[src/rtl/decode_seq_if.sv]
`default_nettype none
// ============================================================================
// Module   : decode_seq_if
// Function : fetch, data-memory and register-file control bundle for decode_seq
// Revision : 1.0 - initial release
// ============================================================================
interface decode_seq_if;
   logic        instr_req;
   logic [11:0] instr_addr;
   logic        instr_ack;
   logic [15:0] instr;
   logic        mem_req;
   logic        mem_we;
   logic        mem_ack;
   logic [11:0] pcAddData;
   logic        regEnable;
   logic        litEnable;
   logic        memEnable;
   logic [3:0]  SA;
   logic [3:0]  SB;
   logic [7:0]  lit;
   logic        halted;
   logic        illegal;

   // master = sequencer side
   modport master (
      output instr_req, instr_addr, mem_req, mem_we,
      output regEnable, litEnable, memEnable, SA, SB, lit, halted, illegal,
      input  instr_ack, instr, mem_ack, pcAddData
   );

   modport slave (
      input  instr_req, instr_addr, mem_req, mem_we,
      input  regEnable, litEnable, memEnable, SA, SB, lit, halted, illegal,
      output instr_ack, instr, mem_ack, pcAddData
   );
endinterface
`default_nettype wire

[src/rtl/decode_seq.sv]
`default_nettype none
// ============================================================================
// Module   : decode_seq
// Function : fetch/decode/execute sequencer driving register-file write controls
// Revision : 1.0 - initial release
// ============================================================================
module decode_seq (
   input  wire logic     clk,
   input  wire logic     reset,
   decode_seq_if.master  bus
);

   localparam logic [3:0]  c_OP_NOP  = 4'h0;
   localparam logic [3:0]  c_OP_MOV  = 4'h1;
   localparam logic [3:0]  c_OP_LDI  = 4'h2;
   localparam logic [3:0]  c_OP_LD   = 4'h3;
   localparam logic [3:0]  c_OP_ST   = 4'h4;
   localparam logic [3:0]  c_OP_JMP  = 4'h5;
   localparam logic [3:0]  c_OP_HALT = 4'hF;
   localparam logic [11:0] c_PC_ONE  = 12'h001;

   typedef enum logic [2:0] {
      S_FETCH   = 3'd0,
      S_DECODE  = 3'd1,
      S_EXEC    = 3'd2,
      S_MEMWAIT = 3'd3,
      S_WB      = 3'd4,
      S_HALT    = 3'd5
   } state_t;

   state_t      r_state;
   state_t      w_next_state;
   logic [11:0] r_pc;
   logic [11:0] w_pc_next;
   logic [15:0] r_ir;
   logic [3:0]  w_opcode;
   logic        w_ir_load;

   assign w_opcode       = r_ir[15:12];
   assign w_ir_load      = (r_state == S_FETCH) && bus.instr_ack;
   assign bus.instr_addr = r_pc;

   always_ff @(posedge clk) begin
      if (reset) begin
         r_state <= S_FETCH;
         r_pc    <= 12'h000;
         r_ir    <= 16'h0000;
      end else begin
         r_state <= w_next_state;
         r_pc    <= w_pc_next;
         if (w_ir_load) begin
            r_ir <= bus.instr;
         end
      end
   end

   always_comb begin
      w_next_state  = r_state;
      w_pc_next     = r_pc;
      bus.instr_req = 1'b0;
      bus.mem_req   = 1'b0;
      bus.mem_we    = 1'b0;
      bus.regEnable = 1'b0;
      bus.litEnable = 1'b0;
      bus.memEnable = 1'b0;
      bus.SA        = 4'h0;
      bus.SB        = 4'h0;
      bus.lit       = 8'h00;
      bus.halted    = 1'b0;
      bus.illegal   = 1'b0;

      // Select fields are presented from DECODE until the next fetch
      if ((r_state == S_DECODE) || (r_state == S_EXEC) ||
          (r_state == S_MEMWAIT) || (r_state == S_WB)) begin
         bus.SA  = r_ir[11:8];
         bus.SB  = r_ir[7:4];
         bus.lit = r_ir[7:0];
      end

      case (r_state)
         S_FETCH: begin
            bus.instr_req = 1'b1;
            if (bus.instr_ack) begin
               w_next_state = S_DECODE;
            end
         end

         S_DECODE: begin
            w_next_state = S_EXEC;
         end

         S_EXEC: begin
            case (w_opcode)
               c_OP_NOP: begin
                  w_pc_next    = r_pc + c_PC_ONE;
                  w_next_state = S_FETCH;
               end
               c_OP_MOV: begin
                  bus.regEnable = 1'b1;
                  w_pc_next     = r_pc + c_PC_ONE;
                  w_next_state  = S_FETCH;
               end
               c_OP_LDI: begin
                  bus.regEnable = 1'b1;
                  bus.litEnable = 1'b1;
                  w_pc_next     = r_pc + c_PC_ONE;
                  w_next_state  = S_FETCH;
               end
               c_OP_LD, c_OP_ST: begin
                  w_next_state = S_MEMWAIT;
               end
               c_OP_JMP: begin
                  w_pc_next    = bus.pcAddData;
                  w_next_state = S_FETCH;
               end
               c_OP_HALT: begin
                  w_next_state = S_HALT;
               end
               default: begin
                  bus.illegal  = 1'b1;
                  w_pc_next    = r_pc + c_PC_ONE;
                  w_next_state = S_FETCH;
               end
            endcase
         end

         S_MEMWAIT: begin
            bus.mem_req = 1'b1;
            bus.mem_we  = (w_opcode == c_OP_ST);
            if (bus.mem_ack) begin
               if (w_opcode == c_OP_ST) begin
                  w_pc_next    = r_pc + c_PC_ONE;
                  w_next_state = S_FETCH;
               end else begin
                  w_next_state = S_WB;
               end
            end
         end

         S_WB: begin
            bus.regEnable = 1'b1;
            bus.memEnable = 1'b1;
            w_pc_next     = r_pc + c_PC_ONE;
            w_next_state  = S_FETCH;
         end

         S_HALT: begin
            bus.halted = 1'b1;
         end

         default: begin
            w_next_state = S_FETCH;
         end
      endcase
   end

endmodule
`default_nettype wire

[src/flat_wrapper.sv]
// flat-port wrapper written by rule: the top's interface ports become plain ports
module decode_seq_flat 
  (clk, reset, bus_instr_req, bus_instr_addr, bus_mem_req, bus_mem_we, bus_regEnable, bus_litEnable, bus_memEnable, bus_SA, bus_SB, bus_lit, bus_halted, bus_illegal, bus_instr_ack, bus_instr, bus_mem_ack, bus_pcAddData);
  decode_seq_if bus_i ();
  input  wire logic clk;
  input  wire logic reset;
  output wire logic [$bits(bus_i.instr_req)-1:0] bus_instr_req;
  output wire logic [$bits(bus_i.instr_addr)-1:0] bus_instr_addr;
  output wire logic [$bits(bus_i.mem_req)-1:0] bus_mem_req;
  output wire logic [$bits(bus_i.mem_we)-1:0] bus_mem_we;
  output wire logic [$bits(bus_i.regEnable)-1:0] bus_regEnable;
  output wire logic [$bits(bus_i.litEnable)-1:0] bus_litEnable;
  output wire logic [$bits(bus_i.memEnable)-1:0] bus_memEnable;
  output wire logic [$bits(bus_i.SA)-1:0] bus_SA;
  output wire logic [$bits(bus_i.SB)-1:0] bus_SB;
  output wire logic [$bits(bus_i.lit)-1:0] bus_lit;
  output wire logic [$bits(bus_i.halted)-1:0] bus_halted;
  output wire logic [$bits(bus_i.illegal)-1:0] bus_illegal;
  input wire logic [$bits(bus_i.instr_ack)-1:0] bus_instr_ack;
  input wire logic [$bits(bus_i.instr)-1:0] bus_instr;
  input wire logic [$bits(bus_i.mem_ack)-1:0] bus_mem_ack;
  input wire logic [$bits(bus_i.pcAddData)-1:0] bus_pcAddData;
  assign bus_instr_req = bus_i.instr_req;
  assign bus_instr_addr = bus_i.instr_addr;
  assign bus_mem_req = bus_i.mem_req;
  assign bus_mem_we = bus_i.mem_we;
  assign bus_regEnable = bus_i.regEnable;
  assign bus_litEnable = bus_i.litEnable;
  assign bus_memEnable = bus_i.memEnable;
  assign bus_SA = bus_i.SA;
  assign bus_SB = bus_i.SB;
  assign bus_lit = bus_i.lit;
  assign bus_halted = bus_i.halted;
  assign bus_illegal = bus_i.illegal;
  assign bus_i.instr_ack = bus_instr_ack;
  assign bus_i.instr = bus_instr;
  assign bus_i.mem_ack = bus_mem_ack;
  assign bus_i.pcAddData = bus_pcAddData;
  decode_seq u_core (.clk(clk), .reset(reset), .bus(bus_i));
endmodule
[config.mk]
export PLATFORM = asap7
export DESIGN_NAME = decode_seq_flat
export DESIGN_NICKNAME = d
export VERILOG_FILES = /design/src/rtl/decode_seq_if.sv /design/src/rtl/decode_seq.sv /design/src/flat_wrapper.sv
export SDC_FILE = /design/constraint.sdc
export NUM_CORES = 1
export LEC_CHECK = 0
export ABC_AREA = 1
export ABC_CLOCK_PERIOD_IN_PS = 380
export BUFFER_PORTS_ARGS = -buffer_cell BUFx2_ASAP7_75t_R
export CAP_MARGIN = 25
export CELL_PAD_IN_SITES_DETAIL_PLACEMENT = 0
export CELL_PAD_IN_SITES_GLOBAL_PLACEMENT = 1
export CORE_MARGIN = 1.5
export CORE_UTILIZATION = 30
export CORNER = TC
export CTS_CLUSTER_DIAMETER = 10
export DETAILED_ROUTE_END_ITERATION = 10
export GPL_TIMING_DRIVEN = 1
export PLACE_DENSITY_LB_ADDON = 0.1
export SETUP_SLACK_MARGIN = 5.0
export SLEW_MARGIN = 20
export SYNTH_ARGS = -nofsm -noshare
export SYNTH_HDL_FRONTEND = slang
export SYNTH_SLANG_ARGS = --single-unit
[constraint.sdc]
# times in ps, capacitances in fF
create_clock -name clk -period 380 [get_ports clk]
set_input_delay 38 -clock clk [delete_from_list [all_inputs] [get_ports clk]]
set_output_delay 38 -clock clk [all_outputs]
set_load 1 [all_outputs]
**After elaboration in Yosys (flattened, before gate mapping)**

Cells that the tools add are included.

- Register bits after elaboration: 31
- Input port bits: 32
- Word-level logic and storage cells: 56

- Add/subtract/negate cells: 1
- Equality and inequality tests: 15
- Multiplexer cells: 23
- Bitwise operators: 1
- Reductions and logical operators: 13

Operator list:

| kind | number |
|---|---|
| $pmux W12 S3 | 1 |
| $mux W12 | 2 |
| $pmux W12 S2 | 1 |
| $pmux W3 S5 | 1 |
| $add A12 B1 Y12 const B | 1 |
| $mux W1 | 10 |
| $mux W3 | 3 |
| $eq A4 B2 Y1 const B | 2 |
| $eq A4 B3 Y1 const B | 2 |
| $mux W4 | 2 |
| $mux W8 | 1 |
| $ne A2 B2 Y1 const B | 4 |
| $reduce_or A7 Y1 | 1 |
| $eq A3 B2 Y1 const B | 2 |
| $eq A3 B3 Y1 const B | 2 |
| $pmux W3 S2 | 1 |
| $eq A4 B1 Y1 const B | 1 |
| $eq A4 B4 Y1 const B | 1 |
| $logic_not A4 Y1 | 1 |
| $reduce_and A4 Y1 | 1 |
| $reduce_or A2 Y1 | 2 |
| $eq A3 B1 Y1 const B | 1 |
| $logic_not A3 Y1 | 1 |
| $logic_or A1 B1 Y1 | 3 |
| 6 further kinds | 6 |

**Longest topological paths before layout**

Gate-level depths: netlist (run 1).

- Word-level depth: 5
- Gate-level depth with buffers: 10
- Mapped depth without buffers: 10

**Worst setup path after synthesis (run 1)**

Ideal clock, no wire load.

- Path type: reg-to-reg
- From: register u_core.r_ir[13]
- To: register u_core.r_pc[9], in the netlist u_core.bus.instr_addr[9]
- Arrival time: 248.9 ps
- Setup slack: 110.7 ps
- Stages on the path, launching flop included: 11
- Path through: DFFHQNx1 > INVx1 > NOR2x1 > NAND2x1 > INVx2 > NAND2x2 > BUFx4f > NAND2x1 > OAI22x1 > NOR2x1 > NOR2x1

- Word-level cells in the longest chain between the ends: 4

Ends and longest elaborated chain:

| what | RTL line | text |
|---|---|---|
| start: declaration | decode_seq.sv:35 | `logic [15:0] r_ir;` |
| start signal: assignment | decode_seq.sv:52 | `r_ir <= bus.instr;` |
| $eq A4 B2 Y1, or another cell as far along | decode_seq.sv:93 | `case (w_opcode)` |
| $reduce_or A3 Y1 (no source line) | -- |  |
| $pmux W12 S2 / $ne A2 B2 Y1 (equally long branches) | -- |  |
| $pmux W12 S3 / $reduce_and A4 Y1 (equally long branches) | -- |  |
| end signal: assignment | decode_seq.sv:50 | `r_pc <= w_pc_next;` |
| end: declaration | decode_seq.sv:33 | `logic [11:0] r_pc;` |

Several ways; a longest one is shown, not always the timed one.
A chain may end at the register's enable or synchronous reset.

**Final worst setup path (run 1)**

- From: register u_core.r_state[1]
- To: output bus_SB[2]

- Word-level cells in the longest chain between the ends: 5

Ends and longest elaborated chain:

| what | RTL line | text |
|---|---|---|
| start: declaration | decode_seq.sv:31 | `state_t r_state;` |
| start signal: assignment | decode_seq.sv:49 | `r_state <= w_next_state;` |
| $eq A3 B1 Y1 / $eq A3 B2 Y1 (equally long branches) | decode_seq.sv:73 | `if ((r_state == S_DECODE) \|\| (r_state == S_EXEC) \|\|` |
| $logic_or A1 B1 Y1 (2 in series) | decode_seq.sv:73 |  |
| $logic_or A1 B1 Y1 * | decode_seq.sv:74 | `(r_state == S_MEMWAIT) \|\| (r_state == S_WB)) begin` |
| $mux W4 * | decode_seq.sv:73 |  |
| end: declaration | flat_wrapper.sv:15 | `output wire logic [$bits(bus_i.SB)-1:0] bus_SB;` |

Every way passes the cells marked *; elsewhere a longest branch is shown, timed or not.

==> results of run 1 <==
-- state kept, by name, indices dropped and copies added (netlist names) --
register	count
u_core.r_ir	16
u_core.r_state	3
u_core.bus.instr_addr	12
-- worst max path at each step --
stage                       from  slack (ps)                  endpoint  cells past startpoint
2_1_floorplan    u_core.r_ir[13]         111  u_core.bus.instr_addr[9]                     10
3_3_place_gp   u_core.r_state[1]          71  u_core.bus.instr_addr[5]                      9
3_5_place_dp   u_core.r_state[1]          67  u_core.bus.instr_addr[5]                      9
4_1_cts        u_core.r_state[1]          50                 bus_SB[2]                      4
5_1_grt        u_core.r_state[1]          39                bus_lit[5]                      4
6_report       u_core.r_state[1]          50                 bus_SB[2]                      4
-- power by group through the flow --
stage | registers (mW) | clock network, mW | logic (mW)
6_report | 0.124 | 0.0654 | 0.0935
5_1_grt | 0.125 | 0.0695 | 0.100
4_1_cts | 0.124 | 0.0671 | 0.0952
3_5_place_dp | 0.128 | 0 | 0.0946
3_3_place_gp | 0.128 | 0 | 0.0952
2_1_floorplan | 0.124 | 0 | 0.0841
-- stage by stage --
stage	instances	utilization	total power, mW	instance area (µm²)
CTS	402	0.370	0.286	37.7
global route	402	0.370	0.294	37.7
floorplan	268	-	0.208	31.5
detailed placement	394	0.362	0.223	36.9
global placement	394	0.362	0.223	36.9
finish	402	0.370	0.283	37.7
-- metal layers --
layer	global-route usage	share of wire
M4	0.0261	0.091
M3	0.0908	0.46
M2	0.0982	0.40
M6	0	0
M5	0.0156	0.043
M7	0	0
-- logic make-up (layout without fill, tap and decap cells) --
group | Yosys count | count (layout) | share of synthesized area
compound gates | 61 | 61 | 0.225
xor+xnor | 7 | 7 | 0.0356
buf+inv | 59 | 119 | 0.120
flops | 31 | 31 | 0.287
simple gates | 110 | 110 | 0.332
-- cell usage in the layout (no fill, tap or decap), drive strengths merged --
master / Yosys / routed
AO21: 4 / 4
OAI21: 17 / 17
AOI21: 16 / 16
NOR3: 2 / 2
NAND2: 46 / 46
OAI22: 1 / 1
INV: 42 / 44
BUF: 17 / 75
AND3: 12 / 12
NOR2: 30 / 30
DFFHQN: 31 / 31
OA211: 17 / 17
AND2: 19 / 19
OA21: 4 / 4
AOI211: 2 / 2
OR2: 1 / 1
XOR2: 7 / 7
-- critical path: cells and delay by family (launching register included) --
kind	cells	cell delay (ps)
buffers and inverters	1	19
DFF	1	95
xor gates and xnor gates	1	57
and+or+nand+nor	2	61
-- cell type report --
type | count | share of cell area
Clock buffer | 6 | 0.0151
Clock inverter | 2 | 0.00464
Inverter | 42 | 0.0530
Multi-Input combinational cell | 178 | 0.496
Sequential cell | 31 | 0.240
Tap cell | 74 | 0.0573
Timing Repair Buffer | 69 | 0.134
==> qor.yml, run 1 <==
syn-num-nets: 300
hold_viol: 0
drt-wirelength-per-cell_um: 1.67
die_area_um2: 176
min_from: "reset"
ys_top_cells_by_area: "DFFHQNx1, NAND2x1, NOR2x1"
slew_viol_final: 0
timing.fmax_ghz: 3.03
yosysMostFrequentCell: "NAND2x1"
routed_wl_um: 670
htree_levels: 2
syn_avg_cell_area_um2: 0.118
cp_slowest_cell: "DFFHQNx1"
cts_hold_buf: 0
cts_setup_buffers: 0
seqPwrFrac: 0.438
worstSetupStartpointType: "register"
run_status: "completed"
tightest_slew_ps: 186
path_max_fanout: 12
worstPathArrival_ps: 292
end_kind: "primary output"
setup_viol: 0
syn2layout_area_growth_pct: 19.6
core_area_um2: 102
grt_overflow_total: 0
r2r-end: "u_core.bus.instr_addr[7]"
firstDrtPassIters: 2
die_x_um: 13.2
grt_max_degree: 33
ir_drop_uv: 1440
clockRootBuffer: "BUFx2"
slowest_delay_ps: 95
r2r-start: "u_core.r_state[1]"
hold_path_end: "u_core.bus.instr_addr[11]"
fillCellCount: 563
maxCapViolCount: 0
dp_hpwl_um: 542
cp_data_required_time_ps: 342
cts_tree: "built"
num_antenna_cells: 0
path_class: "register to primary output"
die_h_um: 13.2
p_switching_uw: 100
clk_pin_slew_ps: 35
synth.distinct_cells: 26
r2r_cells: 9
p_int_uw: 182
switching_share: 0.355
combPwrFrac: 0.330
maxSlewHeadroom: 0.419
fin_setup_tns_ps: 0
viasPerCell: 5.55
remaining_drc_errors: 0
synth_top_area_share: 0.287
path_cells: "NAND2x2 > XOR2x2 > AND2x2 > BUFx2"
min_period_ps: 330
wl_m2_um: 270
final.setup_skew_ps: 4.88
netlist_area_um2: 31.5
cts_made_buffers: 5
synth-async-reset-ratio: 0
post-synth-top-area-cell: "DFFHQNx1"
cts_resized: 0
pre_cts_slack_ps: 67.2
ys.flop_type: "DFFHQNx1"
rsz0062_at_grt: "no"
p_per_area_nw_per_um2: 7510
holdCritPathClass: "primary input to register"
drive_above_1_share: 0.436
min_period_over_period: 0.868
fin_ws_ps: 50.1
grtUsageTotal: 0.0471
clockPowerShare: 0.231
clk_path_buf_depth: 2
start_util: 0.309
synth.yosys.seq_area_share: 0.287
antenna_left: 0
p_leak_nw: 34.2
whs_path_depth: 2
fin_hold_ws_ps: 7.19
cts_sinks: 31
place_congestion: 0.530
netlist_top_cells_count: "NAND2x1, INVx1, DFFHQNx1"
ios: 68
ys_seq_elements: 31
io_buffers: 67
dr_total_vias: 2231
final_nets: 359
drt-initial-drc-count: 25
m3_length_um: 309
clk_latency_ps: 53
rows: 37
ys_warn_count: 1
ff_latch_area_um2: 9.04
syn_inst: 268
grt_pass1_vias: 2266
wl_m4_um: 61
multiInputGateArea_um2: 18.7
r2r_slack_ps: 63
grt_pass1_wl_mm: 1.09
(Power assumes the default switching activity.)
==> run 2: changes to the inputs <==
Settings changed: MAX_ROUTING_LAYER set to M5.
==> run 2 against run 1 <==
Against the previous run:
- critical path depth is the same
- critical endpoint unchanged
- first-iteration DRC count is 24% lower
- clock skew rose by 0.053 ps
- cell count unchanged
- core utilization is 0.16 points lower
==> qor.yml, run 2 (synthesis results as in run 1) <==
place_congestion: 0.557
clk_path_buf_depth: 2
syn2layout_area_growth_pct: 19.1
die_area_um2: 176
fin_setup_tns_ps: 0
grt.busiest_layer: "M2"
tightest_slew_ps: 185
maxSlewHeadroom: 0.421
cts_sinks: 31
num_antenna_cells: 0
grt_pass1_vias: 2254
cts_setup_buffers: 0
min_period_over_period: 0.858
setup_viol: 0
dr_total_vias: 2236
top_register: "u_core.r_ir"
die_x_um: 13.2
ir_drop_uv: 1580
cts_tree: "built"
end_kind: "primary output"
p_per_area_nw_per_um2: 7220
holdCritPathClass: "primary input to register"
utilization: 0.368
largest_register_ffs: 16
hold_viol: 0
slew_viol_final: 0
clk_latency_ps: 52
grtUsagem3: 0.0865
min_period_ps: 326
gr-usage-m4: 0.0250
ios: 68
cts_made_buffers: 5
htree_levels: 2
drt-initial-drc-count: 19
rows: 37
worstPathArrival_ps: 288
final.setup_skew_ps: 4.93
p_leak_nw: 33.9
path_max_fanout: 12
drive_above_1_share: 0.436
worstSetupStartpointType: "register"
path_class: "register to primary output"
placed_cells: 394
routed_wl_um: 666
die_h_um: 13.2
run_status: "completed"
final_nets: 359
dp_hpwl_um: 541
start_util: 0.309
clockRootBuffer: "BUFx2"
cts_resized: 0
clk_pin_slew_ps: 33
grt_pass1_wl_mm: 1.07
cp_data_required_time_ps: 342
cts_hold_buf: 0
drt-wirelength-per-cell_um: 1.66
pre_cts_slack_ps: 66.5
grt_max_degree: 33
fillCellCount: 550
instances_no_fill: 402
firstDrtPassIters: 2
remaining_drc_errors: 0
grt_overflow_total: 0
final_common_cell: "BUFx2"
io_buffers: 67
core_area_um2: 102
timing.fmax_ghz: 3.07
grt_use_m2: 0.0988
rsz0062_at_grt: "no"
antenna_left: 0
place_area_um2: 36.9
maxCapViolCount: 0
final_cell_mix: "BUFx2, NAND2x1, INVx1"
fin_ws_ps: 54.1
viasPerCell: 5.56
postLayoutCellArea_um2: 37.5
grtUsageTotal: 0.0612
==> run 2: critical path, stage by stage, from the launching register on <==
cell and delay [ps]:
DFFHQNx1 93, NAND2x2 31, XOR2x2 58, AND2x2 30, BUFx2 19
==> run 2: report_power, final <==
part | total (mW) | switching [mW] | internal [mW] | leakage, nW
Sequential | 0.124 | 0.0123 | 0.112 | 6.93
Combinational | 0.0934 | 0.0497 | 0.0436 | 26.4
Clock | 0.0536 | 0.0355 | 0.0181 | 0.563
Total | 0.271 | 0.0975 | 0.173 | 33.9
==> run 2: final timing paths <==
check,start,endpoint,slack [ps],cells past startpoint
worst min register to register,u_core.bus.instr_addr[10],u_core.bus.instr_addr[10],70,3
worst max register to register,u_core.r_state[0],u_core.bus.instr_addr[5],63,9
worst max-delay path,u_core.r_state[1],bus_SB[2],54,4
worst min-delay path,reset,u_core.bus.instr_addr[3],8,2
==> run 2: cell type report <==
type | count | area [µm²] | area share
Tap cell | 74 | 2.16 | 0.0575
Timing Repair Buffer | 69 | 5.06 | 0.135
Inverter | 42 | 2.00 | 0.0532
Sequential cell | 31 | 9.04 | 0.241
Multi-Input combinational cell | 178 | 18.7 | 0.498
Clock buffer | 6 | 0.437 | 0.0117
Clock inverter | 2 | 0.146 | 0.00389
==> run 2: layer usage <==
layer / wire length, µm / vias up / part of all wire
M1: - / 957 / -
M2: 279 / 1135 / 0.42
M5: 41 / 0 / 0.062
M3: 288 / 106 / 0.43
M6: 0 / 0 / 0
M7: 0 / - / 0
M4: 57 / 38 / 0.086
==> run 2: through the flow <==
stage               hold WS (ps)  power [mW]
global placement            69.9       0.223
finish                      8.33       0.271
detailed placement          70.6       0.223
CTS                         7.36       0.275
global route                6.44       0.283
floorplan                   49.0       0.208
==> run 3: changes to the inputs <==
Settings changed: ABC_CLOCK_PERIOD_IN_PS 380 to 289.
Clock period 380 ps to 289 ps, I/O delays scaled along.
==> run 3 against run 2 <==
Against the previous run:
- clock power is 61% higher
- cell count is 10% higher
- sequential power grew 27%
- setup slack worse by 41 ps
- critical path type unchanged
- largest power group unchanged
- highest routed layer unchanged
==> qor.yml, run 3 (synthesis results as in run 1) <==
cts_sinks: 31
cp_data_required_time_ps: 260
fin_setup_tns_ps: 0
top_register: "u_core.r_ir"
utilization: 0.412
clockRootBuffer: "BUFx2"
p_per_area_nw_per_um2: 9560
placed_cells: 402
dp_hpwl_um: 552
die_x_um: 13.2
grtUsageTotal: 0.0627
die_area_um2: 176
top_layer_used: "M5"
ios: 68
cts_tree: "built"
path_max_fanout: 6
grt_pass1_vias: 2284
worstSetupStartpointType: "register"
holdCritPathClass: "primary input to register"
wl_m2_um: 302
cts_made_buffers: 5
htree_levels: 2
start_util: 0.309
hold_viol: 0
tightest_slew_ps: 59.8
final_nets: 400
drt-initial-drc-count: 44
m3_length_um: 313
p_leak_nw: 42.2
final_common_cell: "BUFx2"
grt_max_degree: 33
syn2layout_area_growth_pct: 33.3
min_period_over_period: 0.955
r2r_slack_ps: 16
run_status: "completed"
grt_overflow_total: 0
antenna_left: 0
largest_register_ffs: 16
timing.fmax_ghz: 3.62
slew_viol_final: 0
min_period_ps: 276
clk_path_buf_depth: 2
maxCapViolCount: 0
core_area_um2: 102
routed_wl_um: 713
setup_viol: 0
num_antenna_cells: 0
path_class: "register to primary output"
final.setup_skew_ps: 4.24
end_kind: "primary output"
rows: 37
clk_latency_ps: 51
drt-wirelength-per-cell_um: 1.61
final_cell_mix: "BUFx2, NAND2x1, INVx1"
ir_drop_uv: 2330
viasPerCell: 5.43
maxSlewHeadroom: 0.813
instances_no_fill: 443
die_h_um: 13.2
worstPathArrival_ps: 247
postLayoutCellArea_um2: 42.0
grt_pass1_wl_mm: 1.09
remaining_drc_errors: 0
io_buffers: 67
place_area_um2: 37.7
place_congestion: 0.635
drive_above_1_share: 0.507
firstDrtPassIters: 2
clk_pin_slew_ps: 32
dr_total_vias: 2406
rsz0062_at_grt: "yes"
wl_m4_um: 55
## run 3: cell count changes in the layout (fill, tap and decap cells not counted), sizes merged
| cell | delta |
|---|---|
| XOR2 | +1 |
| BUF | +40 |
## run 3: through the flow
stage	hold WS, ps	setup slack (ps)	power [mW]
after CTS	0.394	7.93	0.391
after floorplan	39.9	19.7	0.274
final	4.29	13.1	0.401
after global placement	62.1	9.19	0.299
after detailed placement	63.0	5.94	0.298
after global routing	0.355	2.82	0.417
## run 3: final cells by class
| class | count | area (µm²) |
|---|---|---|
| inverter | 42 | 2.06 |
| timing repair buffer | 108 | 8.94 |
| sequential | 31 | 9.05 |
| fill | 579 | 60.0 |
| multi-input combinational | 179 | 19.0 |
| clock buffer | 7 | 0.685 |
| clock inverter | 1 | 0.0729 |
| tap | 74 | 2.16 |
| timing repair inverter | 1 | 0.0729 |
## run 3: timing repair
item | CTS | global route
gates resized for setup | 5 | 11
hold buffers | 0 | 8
endpoints found under the hold margin | 0 | 9
endpoints found under the setup margin | 24 | 24
setup buffers | 5 | 17
pin swaps | 3 | 13
gates cloned | 1 | 2
## run 3: critical path, cell delays in order, from the launching register on
cell	delay (ps)
DFFHQNx1	59
BUFx3	27
NAND2x2	16
XOR2x2	46
AND2x2	27
BUFx2	19
## run 3: power breakdown
group	leakage, nW	total [mW]	switching, mW	internal [mW]
combinational	34.3	0.157	0.0787	0.0782
clock	0.861	0.0865	0.0468	0.0398
sequential	6.99	0.158	0.0109	0.147
total	42.2	0.401	0.136	0.265
## run 3: path summary, 6_finish.rpt
check	start	endpoint	depth (start not counted)
max	u_core.r_state[0]	bus_lit[7]	5
min	bus_instr[12]	u_core.r_ir[12]	2
max reg2reg	u_core.r_state[0]	u_core.bus.instr_addr[4]	11
min reg2reg	u_core.bus.instr_addr[10]	u_core.bus.instr_addr[10]	3
## run 3: layer usage
| layer | vias to the layer above | GRT usage |
|---|---|---|
| M7 | - | - |
| M6 | 0 | - |
| M5 | 0 | 0.0213 |
| M4 | 37 | 0.0261 |
| M3 | 113 | 0.0880 |
| M2 | 1218 | 0.102 |
| M1 | 1038 | - |
